==> src/rtl/stack_controller_if.sv <==
// Request/handshake bundle between the execute stage and the stack sequencer.
// The execute stage drives the request and the sequencer drives op_ready.
interface stack_controller_if;
  logic       op_valid;
  logic [2:0] op_code;
  logic [7:0] op_data;
  logic [7:0] op_pc;
  logic [3:0] op_flags;
  logic       op_ready;

  modport master (output op_valid, op_code, op_data, op_pc, op_flags, input op_ready);
  modport slave  (input op_valid, op_code, op_data, op_pc, op_flags, output op_ready);
endinterface

==> src/rtl/stack_controller.sv <==
// Stack traffic sequencer: PUSH/POP/CALL/RET/INT/RTI over a byte-wide data-memory port,
// full-descending stack from 8'hFF down to STACK_LIMIT, with SP update and writeback results.
module stack_controller #(
  parameter logic [7:0] STACK_LIMIT = 8'h80
) (
  input  logic                     clk,
  input  logic                     reset,
  stack_controller_if.slave        op,
  input  logic [7:0]               sp_in,
  output logic                     sp_update_en,
  output logic [7:0]               sp_new,
  output logic [7:0]               mem_addr,
  output logic [7:0]               mem_wdata,
  output logic                     mem_we,
  output logic                     mem_re,
  input  logic [7:0]               mem_rdata,
  output logic                     pop_valid,
  output logic [7:0]               pop_data,
  output logic                     pc_load,
  output logic [7:0]               pc_value,
  output logic                     flags_load,
  output logic [3:0]               flags_value,
  output logic                     op_done,
  output logic                     stack_err
);

  localparam logic [2:0] OP_PUSH = 3'd0;
  localparam logic [2:0] OP_POP  = 3'd1;
  localparam logic [2:0] OP_CALL = 3'd2;
  localparam logic [2:0] OP_RET  = 3'd3;
  localparam logic [2:0] OP_INT  = 3'd4;
  localparam logic [2:0] OP_RTI  = 3'd5;

  localparam logic [8:0] LIMIT9 = {1'b0, STACK_LIMIT};
  localparam logic [8:0] TOP9   = 9'h0FF;

  typedef enum logic [2:0] {
    ST_IDLE  = 3'd0,
    ST_W1    = 3'd1,
    ST_W2    = 3'd2,
    ST_R1    = 3'd3,
    ST_R2    = 3'd4,
    ST_RWAIT = 3'd5,
    ST_ERR   = 3'd6
  } state_t;

  state_t     state_r, state_nxt_s;
  logic [2:0] code_r, code_nxt_s;
  logic [3:0] flags_r, flags_nxt_s;
  logic [7:0] wsp_r, wsp_nxt_s;

  logic       op_ready_r;
  logic       we_r, we_s, re_r, re_s, upd_r, upd_s;
  logic       pop_r, pop_s, pcl_r, pcl_s, fl_r, fl_s, done_r, done_s, err_r, err_s;
  logic [7:0] addr_r, addr_s, wdata_r, wdata_s, spn_r, spn_s;
  logic [7:0] pop_hold_r, pc_hold_r;
  logic [3:0] flags_hold_r;

  logic [8:0] sp9_s;
  assign sp9_s = {1'b0, sp_in};

  // Next state plus the strobes and addresses for the cycle that state will occupy
  always_comb begin
    state_nxt_s = state_r;
    code_nxt_s  = code_r;
    flags_nxt_s = flags_r;
    wsp_nxt_s   = wsp_r;
    we_s   = 1'b0;
    re_s   = 1'b0;
    upd_s  = 1'b0;
    pop_s  = 1'b0;
    pcl_s  = 1'b0;
    fl_s   = 1'b0;
    done_s = 1'b0;
    err_s  = 1'b0;
    addr_s  = addr_r;
    wdata_s = wdata_r;
    spn_s   = spn_r;
    case (state_r)
      ST_IDLE: begin
        if (op.op_valid) begin
          code_nxt_s  = op.op_code;
          flags_nxt_s = op.op_flags;
          wsp_nxt_s   = sp_in;
          case (op.op_code)
            OP_PUSH, OP_CALL: begin
              if (sp9_s >= LIMIT9) begin
                state_nxt_s = ST_W1;
                we_s    = 1'b1;
                addr_s  = sp_in;
                wdata_s = (op.op_code == OP_CALL) ? op.op_pc : op.op_data;
                upd_s   = 1'b1;
                spn_s   = sp_in - 8'd1;
                done_s  = 1'b1;
              end else begin
                state_nxt_s = ST_ERR;
                err_s       = 1'b1;
              end
            end
            OP_INT: begin
              // Two bytes: the lower one lands at sp_in-1, so sp_in itself must clear the limit by one
              if (sp9_s >= LIMIT9 + 9'd1) begin
                state_nxt_s = ST_W1;
                we_s    = 1'b1;
                addr_s  = sp_in;
                wdata_s = op.op_pc;
                upd_s   = 1'b1;
                spn_s   = sp_in - 8'd1;
              end else begin
                state_nxt_s = ST_ERR;
                err_s       = 1'b1;
              end
            end
            OP_POP, OP_RET, OP_RTI: begin
              if (sp9_s + ((op.op_code == OP_RTI) ? 9'd2 : 9'd1) <= TOP9) begin
                state_nxt_s = ST_R1;
                re_s   = 1'b1;
                addr_s = sp_in + 8'd1;
                upd_s  = 1'b1;
                spn_s  = sp_in + 8'd1;
              end else begin
                state_nxt_s = ST_ERR;
                err_s       = 1'b1;
              end
            end
            default: begin
              state_nxt_s = ST_ERR;
              err_s       = 1'b1;
            end
          endcase
        end else begin
          state_nxt_s = ST_IDLE;
        end
      end
      ST_W1: begin
        if (code_r == OP_INT) begin
          state_nxt_s = ST_W2;
          we_s    = 1'b1;
          addr_s  = wsp_r - 8'd1;
          wdata_s = {4'b0000, flags_r};
          upd_s   = 1'b1;
          spn_s   = wsp_r - 8'd2;
          done_s  = 1'b1;
        end else begin
          state_nxt_s = ST_IDLE;
        end
      end
      ST_R1: begin
        if (code_r == OP_RTI) begin
          state_nxt_s = ST_R2;
          re_s   = 1'b1;
          addr_s = wsp_r + 8'd2;
          upd_s  = 1'b1;
          spn_s  = wsp_r + 8'd2;
          fl_s   = 1'b1;
        end else begin
          state_nxt_s = ST_RWAIT;
          pop_s  = (code_r == OP_POP);
          pcl_s  = (code_r == OP_RET);
          done_s = 1'b1;
        end
      end
      ST_R2: begin
        state_nxt_s = ST_RWAIT;
        pcl_s  = 1'b1;
        done_s = 1'b1;
      end
      ST_W2, ST_RWAIT, ST_ERR: state_nxt_s = ST_IDLE;
      default:                 state_nxt_s = ST_IDLE;
    endcase
  end

  // State, latched operation and registered port strobes
  always_ff @(posedge clk) begin
    if (!reset) begin
      state_r    <= ST_IDLE;
      code_r     <= 3'd0;
      flags_r    <= 4'h0;
      wsp_r      <= 8'hFF;
      op_ready_r <= 1'b1;
      we_r   <= 1'b0;
      re_r   <= 1'b0;
      upd_r  <= 1'b0;
      pop_r  <= 1'b0;
      pcl_r  <= 1'b0;
      fl_r   <= 1'b0;
      done_r <= 1'b0;
      err_r  <= 1'b0;
      addr_r  <= 8'h00;
      wdata_r <= 8'h00;
      spn_r   <= 8'h00;
    end else begin
      state_r    <= state_nxt_s;
      code_r     <= code_nxt_s;
      flags_r    <= flags_nxt_s;
      wsp_r      <= wsp_nxt_s;
      op_ready_r <= (state_nxt_s == ST_IDLE);
      we_r   <= we_s;
      re_r   <= re_s;
      upd_r  <= upd_s;
      pop_r  <= pop_s;
      pcl_r  <= pcl_s;
      fl_r   <= fl_s;
      done_r <= done_s;
      err_r  <= err_s;
      addr_r  <= addr_s;
      wdata_r <= wdata_s;
      spn_r   <= spn_s;
    end
  end

  // Read results arrive on mem_rdata in the strobe cycle itself; keep them afterwards
  always_ff @(posedge clk) begin
    if (!reset) begin
      pop_hold_r   <= 8'h00;
      pc_hold_r    <= 8'h00;
      flags_hold_r <= 4'h0;
    end else begin
      pop_hold_r   <= pop_r ? mem_rdata : pop_hold_r;
      pc_hold_r    <= pcl_r ? mem_rdata : pc_hold_r;
      flags_hold_r <= fl_r ? mem_rdata[3:0] : flags_hold_r;
    end
  end

  assign op.op_ready   = op_ready_r;
  assign mem_we        = we_r;
  assign mem_re        = re_r;
  assign mem_addr      = addr_r;
  assign mem_wdata     = wdata_r;
  assign sp_update_en  = upd_r;
  assign sp_new        = spn_r;
  assign pop_valid     = pop_r;
  assign pop_data      = pop_r ? mem_rdata : pop_hold_r;
  assign pc_load       = pcl_r;
  assign pc_value      = pcl_r ? mem_rdata : pc_hold_r;
  assign flags_load    = fl_r;
  assign flags_value   = fl_r ? mem_rdata[3:0] : flags_hold_r;
  assign op_done       = done_r;
  assign stack_err     = err_r;

endmodule

==> src/flat_wrapper.sv <==
// flat-port wrapper written by rule: the top's interface ports become plain ports
module stack_controller_flat 
#(
  parameter logic [7:0] STACK_LIMIT = 8'h80
)
  (clk, reset, sp_in, sp_update_en, sp_new, mem_addr, mem_wdata, mem_we, mem_re, mem_rdata, pop_valid, pop_data, pc_load, pc_value, flags_load, flags_value, op_done, stack_err, op_op_valid, op_op_code, op_op_data, op_op_pc, op_op_flags, op_op_ready);
  stack_controller_if op_i ();
  input  logic clk;
  input  logic reset;
  input  logic [7:0] sp_in;
  output logic sp_update_en;
  output logic [7:0] sp_new;
  output logic [7:0] mem_addr;
  output logic [7:0] mem_wdata;
  output logic mem_we;
  output logic mem_re;
  input  logic [7:0] mem_rdata;
  output logic pop_valid;
  output logic [7:0] pop_data;
  output logic pc_load;
  output logic [7:0] pc_value;
  output logic flags_load;
  output logic [3:0] flags_value;
  output logic op_done;
  output logic stack_err;
  input wire logic [$bits(op_i.op_valid)-1:0] op_op_valid;
  input wire logic [$bits(op_i.op_code)-1:0] op_op_code;
  input wire logic [$bits(op_i.op_data)-1:0] op_op_data;
  input wire logic [$bits(op_i.op_pc)-1:0] op_op_pc;
  input wire logic [$bits(op_i.op_flags)-1:0] op_op_flags;
  output wire logic [$bits(op_i.op_ready)-1:0] op_op_ready;
  assign op_i.op_valid = op_op_valid;
  assign op_i.op_code = op_op_code;
  assign op_i.op_data = op_op_data;
  assign op_i.op_pc = op_op_pc;
  assign op_i.op_flags = op_op_flags;
  assign op_op_ready = op_i.op_ready;
  stack_controller #(.STACK_LIMIT(STACK_LIMIT)) u_core (.clk(clk), .reset(reset), .op(op_i), .sp_in(sp_in), .sp_update_en(sp_update_en), .sp_new(sp_new), .mem_addr(mem_addr), .mem_wdata(mem_wdata), .mem_we(mem_we), .mem_re(mem_re), .mem_rdata(mem_rdata), .pop_valid(pop_valid), .pop_data(pop_data), .pc_load(pc_load), .pc_value(pc_value), .flags_load(flags_load), .flags_value(flags_value), .op_done(op_done), .stack_err(stack_err));
endmodule
==> config.mk <==
export PLATFORM = ihp-sg13g2
export DESIGN_NAME = stack_controller_flat
export DESIGN_NICKNAME = d
export VERILOG_FILES = /design/src/rtl/stack_controller_if.sv /design/src/rtl/stack_controller.sv /design/src/flat_wrapper.sv
export SDC_FILE = /design/constraint.sdc
export NUM_CORES = 1
export LEC_CHECK = 0
export BUFFER_PORTS_ARGS = -buffer_cell sg13g2_buf_2
export CORE_UTILIZATION = 56
export CTS_CLUSTER_SIZE = 6
export DETAILED_ROUTE_END_ITERATION = 10
export PLACE_DENSITY = 0.82
export SYNTH_ARGS = -nofsm -noshare
export SYNTH_HDL_FRONTEND = slang
export SYNTH_SLANG_ARGS = --single-unit
==> constraint.sdc <==
create_clock -name clk -period 1.35 [get_ports clk]
set_input_delay 0.0675 -clock clk [delete_from_list [all_inputs] [get_ports clk]]
set_output_delay 0.0675 -clock clk [all_outputs]
set_load 0.03 [all_outputs]
# Word-level counts from Yosys, hierarchy flattened

Cells that the tools add are included.
Widths: inputs -> output; s select.

Add/subtract/negate cells: 6
$lt $le $gt $ge: 3
Equality and inequality tests: 20
Multiplexer cells: 57
Bitwise logic cells: 2
Reductions and logical operators: 13

Operators with widths:

| cell                | count |
|---|---|
| $mux 8              | 17 |
| $pmux 8 s3          | 4 |
| $pmux 8 s2          | 2 |
| $mux 1              | 17 |
| $ge 8x8->1 const B  | 2 |
| $sub 8x1->8 const B | 2 |
| $eq 3x3->1 const B  | 5 |
| $eq 3x2->1 const B  | 4 |
| $mux 3              | 4 |
| $ne 3x2->1 const B  | 4 |
| $pmux 3 s4          | 1 |
| $add 8x9->9         | 1 |
| $eq 3x1->1 const B  | 3 |
| $le 9x8->1 const B  | 1 |
| $logic_not 3->1     | 3 |
| $pmux 1 s3          | 3 |
| $pmux 3 s3          | 1 |
| $add 8x1->8 const B | 1 |
| $add 8x2->8 const B | 1 |
| $pmux 1 s2          | 4 |
| $reduce_and 8->1    | 1 |
| $sub 8x2->8 const B | 1 |
| $reduce_and 6->1    | 1 |
| $reduce_or 3->1     | 2 |
| 12 further kinds    | 16 |

Flip-flop bits (word level): 71
Input port bits: 42
Output and inout bits: 53
Logic and storage cells: 120

# Longest topological paths before layout

Word-level depth: 9
Depth in mapped cells: 9

# Worst setup path after synthesis

Ideal clock, no wire load.

Path type: register to register
Start: register u_core.state_r[1]
End: register u_core.addr_r[2] (netlist: u_core.mem_addr[2])
Setup time: 0.117 ns
Data arrival time: 1.070 ns
Path slack: 0.163 ns
Stages on the path, launching flop included: 10
Path buffers: 4
Clock period less this slack: 1.187 ns
Cells stage by stage: dfrbpq_1 -> buf_4 -> nor2_2 -> nand3b_1 -> buf_2 -> o21ai_1 -> buf_8 -> buf_16 -> mux2_1 -> and2_1

Longest elaborated chain between the ends: 3

RTL lines:

| element                                                   | RTL line                | source |
|---|---|---|
| start, declared                                           | stack_controller.sv:47  | `state_t state_r, state_nxt_s;` |
| start signal, assigned                                    | stack_controller.sv:193 | `state_r <= state_nxt_s;` |
| $logic_not 3->1, or another cell as far along             | stack_controller.sv:79  | `case (state_r)` |
| $ne 4x3->1 (no source line), or another cell as far along | n/a                     |  |
| $reduce_and 8->1 (no source line)                         | n/a                     |  |
| end signal, assigned                                      | stack_controller.sv:206 | `addr_r <= addr_s;` |
| end, declared                                             | stack_controller.sv:55  | `logic [7:0] addr_r, addr_s, wdata_r, wdata_s, spn_r, spn_s;` |

Parallel ways exist; a longest one is shown, timed or not.
A chain may end at the register's enable or synchronous reset.

# Worst setup path after layout

Start: input port sp_in[2]
End: register u_core.spn_r[2] (netlist: u_core.sp_new[2])

Longest elaborated chain between the ends: 5

RTL lines:

| element                                                             | RTL line                | source |
|---|---|---|
| start, declared                                                     | flat_wrapper.sv:10      | `input logic [7:0] sp_in;` |
| parallel branches: the longest is 5 deep, another holds $add 8x9->9 | n/a                     |  |
| end signal, assigned                                                | stack_controller.sv:208 | `spn_r <= spn_s;` |
| end, declared                                                       | stack_controller.sv:55  |  |

Parallel ways; which one is timed is not known. The select of a mux whose other input is x is not followed.

==> qor.yml <==
sta:
  drv_fanout: 1
  hold_violations: 0
  timing.final.crit_share_pct: 98.67
  final-setup-viol-count: 0
  period_needed_ns: 1.332
  hold_slack_ns: 0.01601
  tightest_slew_ns: 0.2043
  relSlewSlack_pct: 91.85
  max_freq_mhz: 750.8
  skew_ns: 0.006339
  slew_viol_final: 0
power_and_ir_drop:
  power_frac_clock_pct: 27.6
  switchingPower_mw: 1.168
  total_leakage_power_nw: 291.9
  seq_power_share_pct: 56.3
  combPwrFrac_pct: 16.1
  swShare_pct: 21.38
  powerDensity_nw_per_um2: 567.6
  power.internal_mw: 4.294
  vdd_drop_max_mv: 11.56
final_layout:
  finalNonFillerCells: 669
  syn_to_final_growth_pct: 24.13
  fillerInstances: 612
  antenna_cells: 0
  fin_nets: 704
  drive_gt1_share_pct: 20.18
synthesis:
  synth_cells: 460
  yosys.area_share.simple_pct: 21.34
  synth_compound_area_share_pct: 8.939
  muxShareOfSynthArea_pct: 10.30
  synth_area_per_cell_um2: 16.85
  synth_top_flop_cell: "dfrbpq_1"
  synthXorXnorAreaFrac_pct: 5.991
  synth_comb_area_leader: "simple AND/OR/NAND/NOR gates"
  syn_area_um2: 7753
  ys_types: 33
  ys_ff_latch: 71
  synth_warnings: 1
  seq_area_frac_synth_pct: 44.86
setup_path:
  worstPathRequired_ns: 1.57
  r2r_start: "u_core.state_r[0]"
  critPathMostFrequentCell: "buf_2"
  slowest_stage: "dlygate4sd3_1"
  startpoint_type: "input pin"
  cp.arrival_ns: 1.55
  path_class: "input pin to flip-flop"
  rr_worst_depth: 7
  crit_start: "sp_in[2]"
  worstPathMaxFanout: 6
  cp_slowest_stage_delay_ns: 0.37
  rrSetupSlack_ns: 0.08
  crit_chain: "dlygate4sd3_1 > buf_2 > nand4_1 > or3_1 > nand4_1 > o21ai_1 > buf_2 > buf_2 > mux2_1 > and2_1"
  cp.buffers_inverters: 4
  crit_family: "buffers and inverters"
  reg2reg_to: "u_core.sp_new[2]"
  end_kind: "flip-flop"
floorplanning:
  dieArea_um2: 23310
  start_util_pct: 58.37
  rows: 30
  tapCellCount: 0
  ioPinCount: 95
  die_w_um: 152.7
  core-area_um2: 13280
  chipHeight_um: 152.7
detailed_routing:
  ant_nets: 0
  drtPass1Iterations: 5
  dr_total_vias: 3767
  viasPerCell: 5.631
  drt_iter0_drc: 204
  routed_wl_um: 16190
  wire_per_inst_um: 24.20
  drc_errors: 0
placement:
  gp_congestion: 0.5326
  port_buffers: 94
  placed_cells: 628
  hpwl_um: 12640
clock_network:
  numCtsBuffers: 17
  cts_root_buffer: "buf_4"
  clk_pin_slew_ns: 0.03
  clk_path_buf_depth: 2
  cts_tree: "done"
  clk_latency_ns: 0.33
  clock-sinks: 71
  cts-htree-levels: 4
min_path:
  hp-start: "sp_in[6]"
  hold_path_depth: 3
  holdPathEnd: "u_core.wsp_r[6]"
  worstHoldPathType: "input pin to flip-flop"
global_routing:
  grt_pass1_wl_um: 25470
  grtUsageTotal_pct: 9.552
  antenna_found_initial: 0
  grt_max_degree: 17
  first_global_vias: 3815
  gr-total-overflow: 0
job:
  drv_cap: 0
status:
  status: "finished, violations left"
  violations: "fanout limit"
-- registers in the layout, indices dropped and copies added, names as in the netlist --
signal and count:
u_core.mem_we 1, u_core.mem_re 1, u_core.flags_r 4, u_core.pop_valid 1, u_core.stack_err 1, u_core.code_r 3
u_core.state_r 3, u_core.flags_hold_r 4, u_core.sp_new 8, u_core.flags_load 1, u_core.op.op_ready 1, u_core.op_done 1
u_core.pc_hold_r 8, u_core.mem_addr 8, u_core.pop_hold_r 8, u_core.pc_load 1, u_core.mem_wdata 8, u_core.sp_update_en 1
u_core.wsp_r 8
-- worst max-delay path by stage --
stage / to / depth (start not counted)
after CTS: u_core.sp_new[5] / 10
after global routing: u_core.sp_new[2] / 10
after global placement: u_core.mem_addr[2] / 8
after detailed placement: u_core.sp_new[5] / 9
after floorplan: u_core.mem_addr[2] / 9
final: u_core.sp_new[2] / 10
-- metrics by stage --
step	setup WS [ns]	setup TNS, ns	total power, mW	instance area, um2	utilization, %
after detailed placement	0.04960	0	3.924	8907	67.06
final	0.01801	0	5.462	9624	72.46
after CTS	0.02709	0	5.454	9511	71.61
after global routing	-0.08338	-0.6488	5.681	9624	72.46
after floorplan	0.1632	0	3.715	8261	-
after global placement	0.08956	0	3.894	8907	67.06
-- routing by layer --
metal / vias to the layer above / track usage (%) / wire length [um]
Metal5: - / 0 / 30
Metal4: 3 / 0.1177 / 631
Metal3: 114 / 14.84 / 7017
Metal2: 1700 / 24.43 / 8509
Metal1: 1950 / - / -
-- layout make-up --
type                    count  area (um2)  area share, %
clock inverters             9       48.99         0.5090
inverters                   7       38.10         0.3959
repair buffers            163        1520          15.80
multi-input cells         331        3629          37.71
tie cells                  71       515.3          5.354
clock buffers              17       391.9          4.072
flip-flops and latches     71        3480          36.16
-- tightest hold or removal path: stages --
cell and delay (ns):
buf_2 0.10, nand2_1 0.05, nand3_1 0.09
-- layout by cell type (no fill, tap or decap), types with 6 or more instances in the layout --
cell type,count
a21oi_1,31
xor2_1,14
or2_1,8
dfrbpq_1,70
buf_8,18
inv_1,16
nand4_1,16
buf_1,44
nor2_1,10
dlygate4sd3_1,9
o21ai_1,33
mux2_1,44
buf_2,103
nand2_1,53
tiehi,71
nor2b_1,6
nand3_1,20
and2_1,40
xnor2_1,18
-- synthesized netlist by cell type (6+ instances only) --
cell type | number | area, um2
xnor2_1 | 18 | 261.3
nand2b_1 | 6 | 54.43
a21oi_1 | 31 | 281.2
xor2_1 | 14 | 203.2
buf_1 | 26 | 188.7
inv_1 | 7 | 38.10
buf_8 | 7 | 165.1
o21ai_1 | 33 | 299.4
or2_1 | 8 | 72.58
nand4_1 | 16 | 174.2
dfrbpq_1 | 71 | 3478
nand3_1 | 20 | 181.4
mux2_1 | 44 | 798.3
buf_2 | 8 | 72.58
and2_1 | 41 | 372.0
nor2b_1 | 6 | 54.43
nand2_1 | 53 | 384.7
nor2_1 | 10 | 72.58
buf_4 | 7 | 101.6
-- power groups by stage --
stage          sequential [mW]  combinational, mW  clock (mW)
2_1_floorplan             3.13              0.589           0
4_1_cts                   3.07              0.844        1.54
6_report                  3.08              0.879        1.51
3_3_place_gp              3.09              0.800           0
3_5_place_dp              3.10              0.823           0
5_1_grt                   3.09              0.962        1.63
-- logic make-up (layout without fill, tap and decap cells) --
kind of cell / after synthesis / count (layout)
flip-flops: 71 / 71
AND/OR/NAND/NOR: 182 / 182
AO/OA/AOI/OAI: 73 / 73
multiplexers: 44 / 44
other: 1 / 71
buffers and inverters: 57 / 196
XOR/XNOR: 32 / 32
-- timing repair --
item                                    4_1_cts  5_1_grt
hold buffers                                 10        0
endpoints found under the setup margin        0       26
setup buffers                                 0        5
gates resized for setup                       0       19
hold endpoints to repair                     13        0
Note: power is estimated with default switching activity, not from simulation.
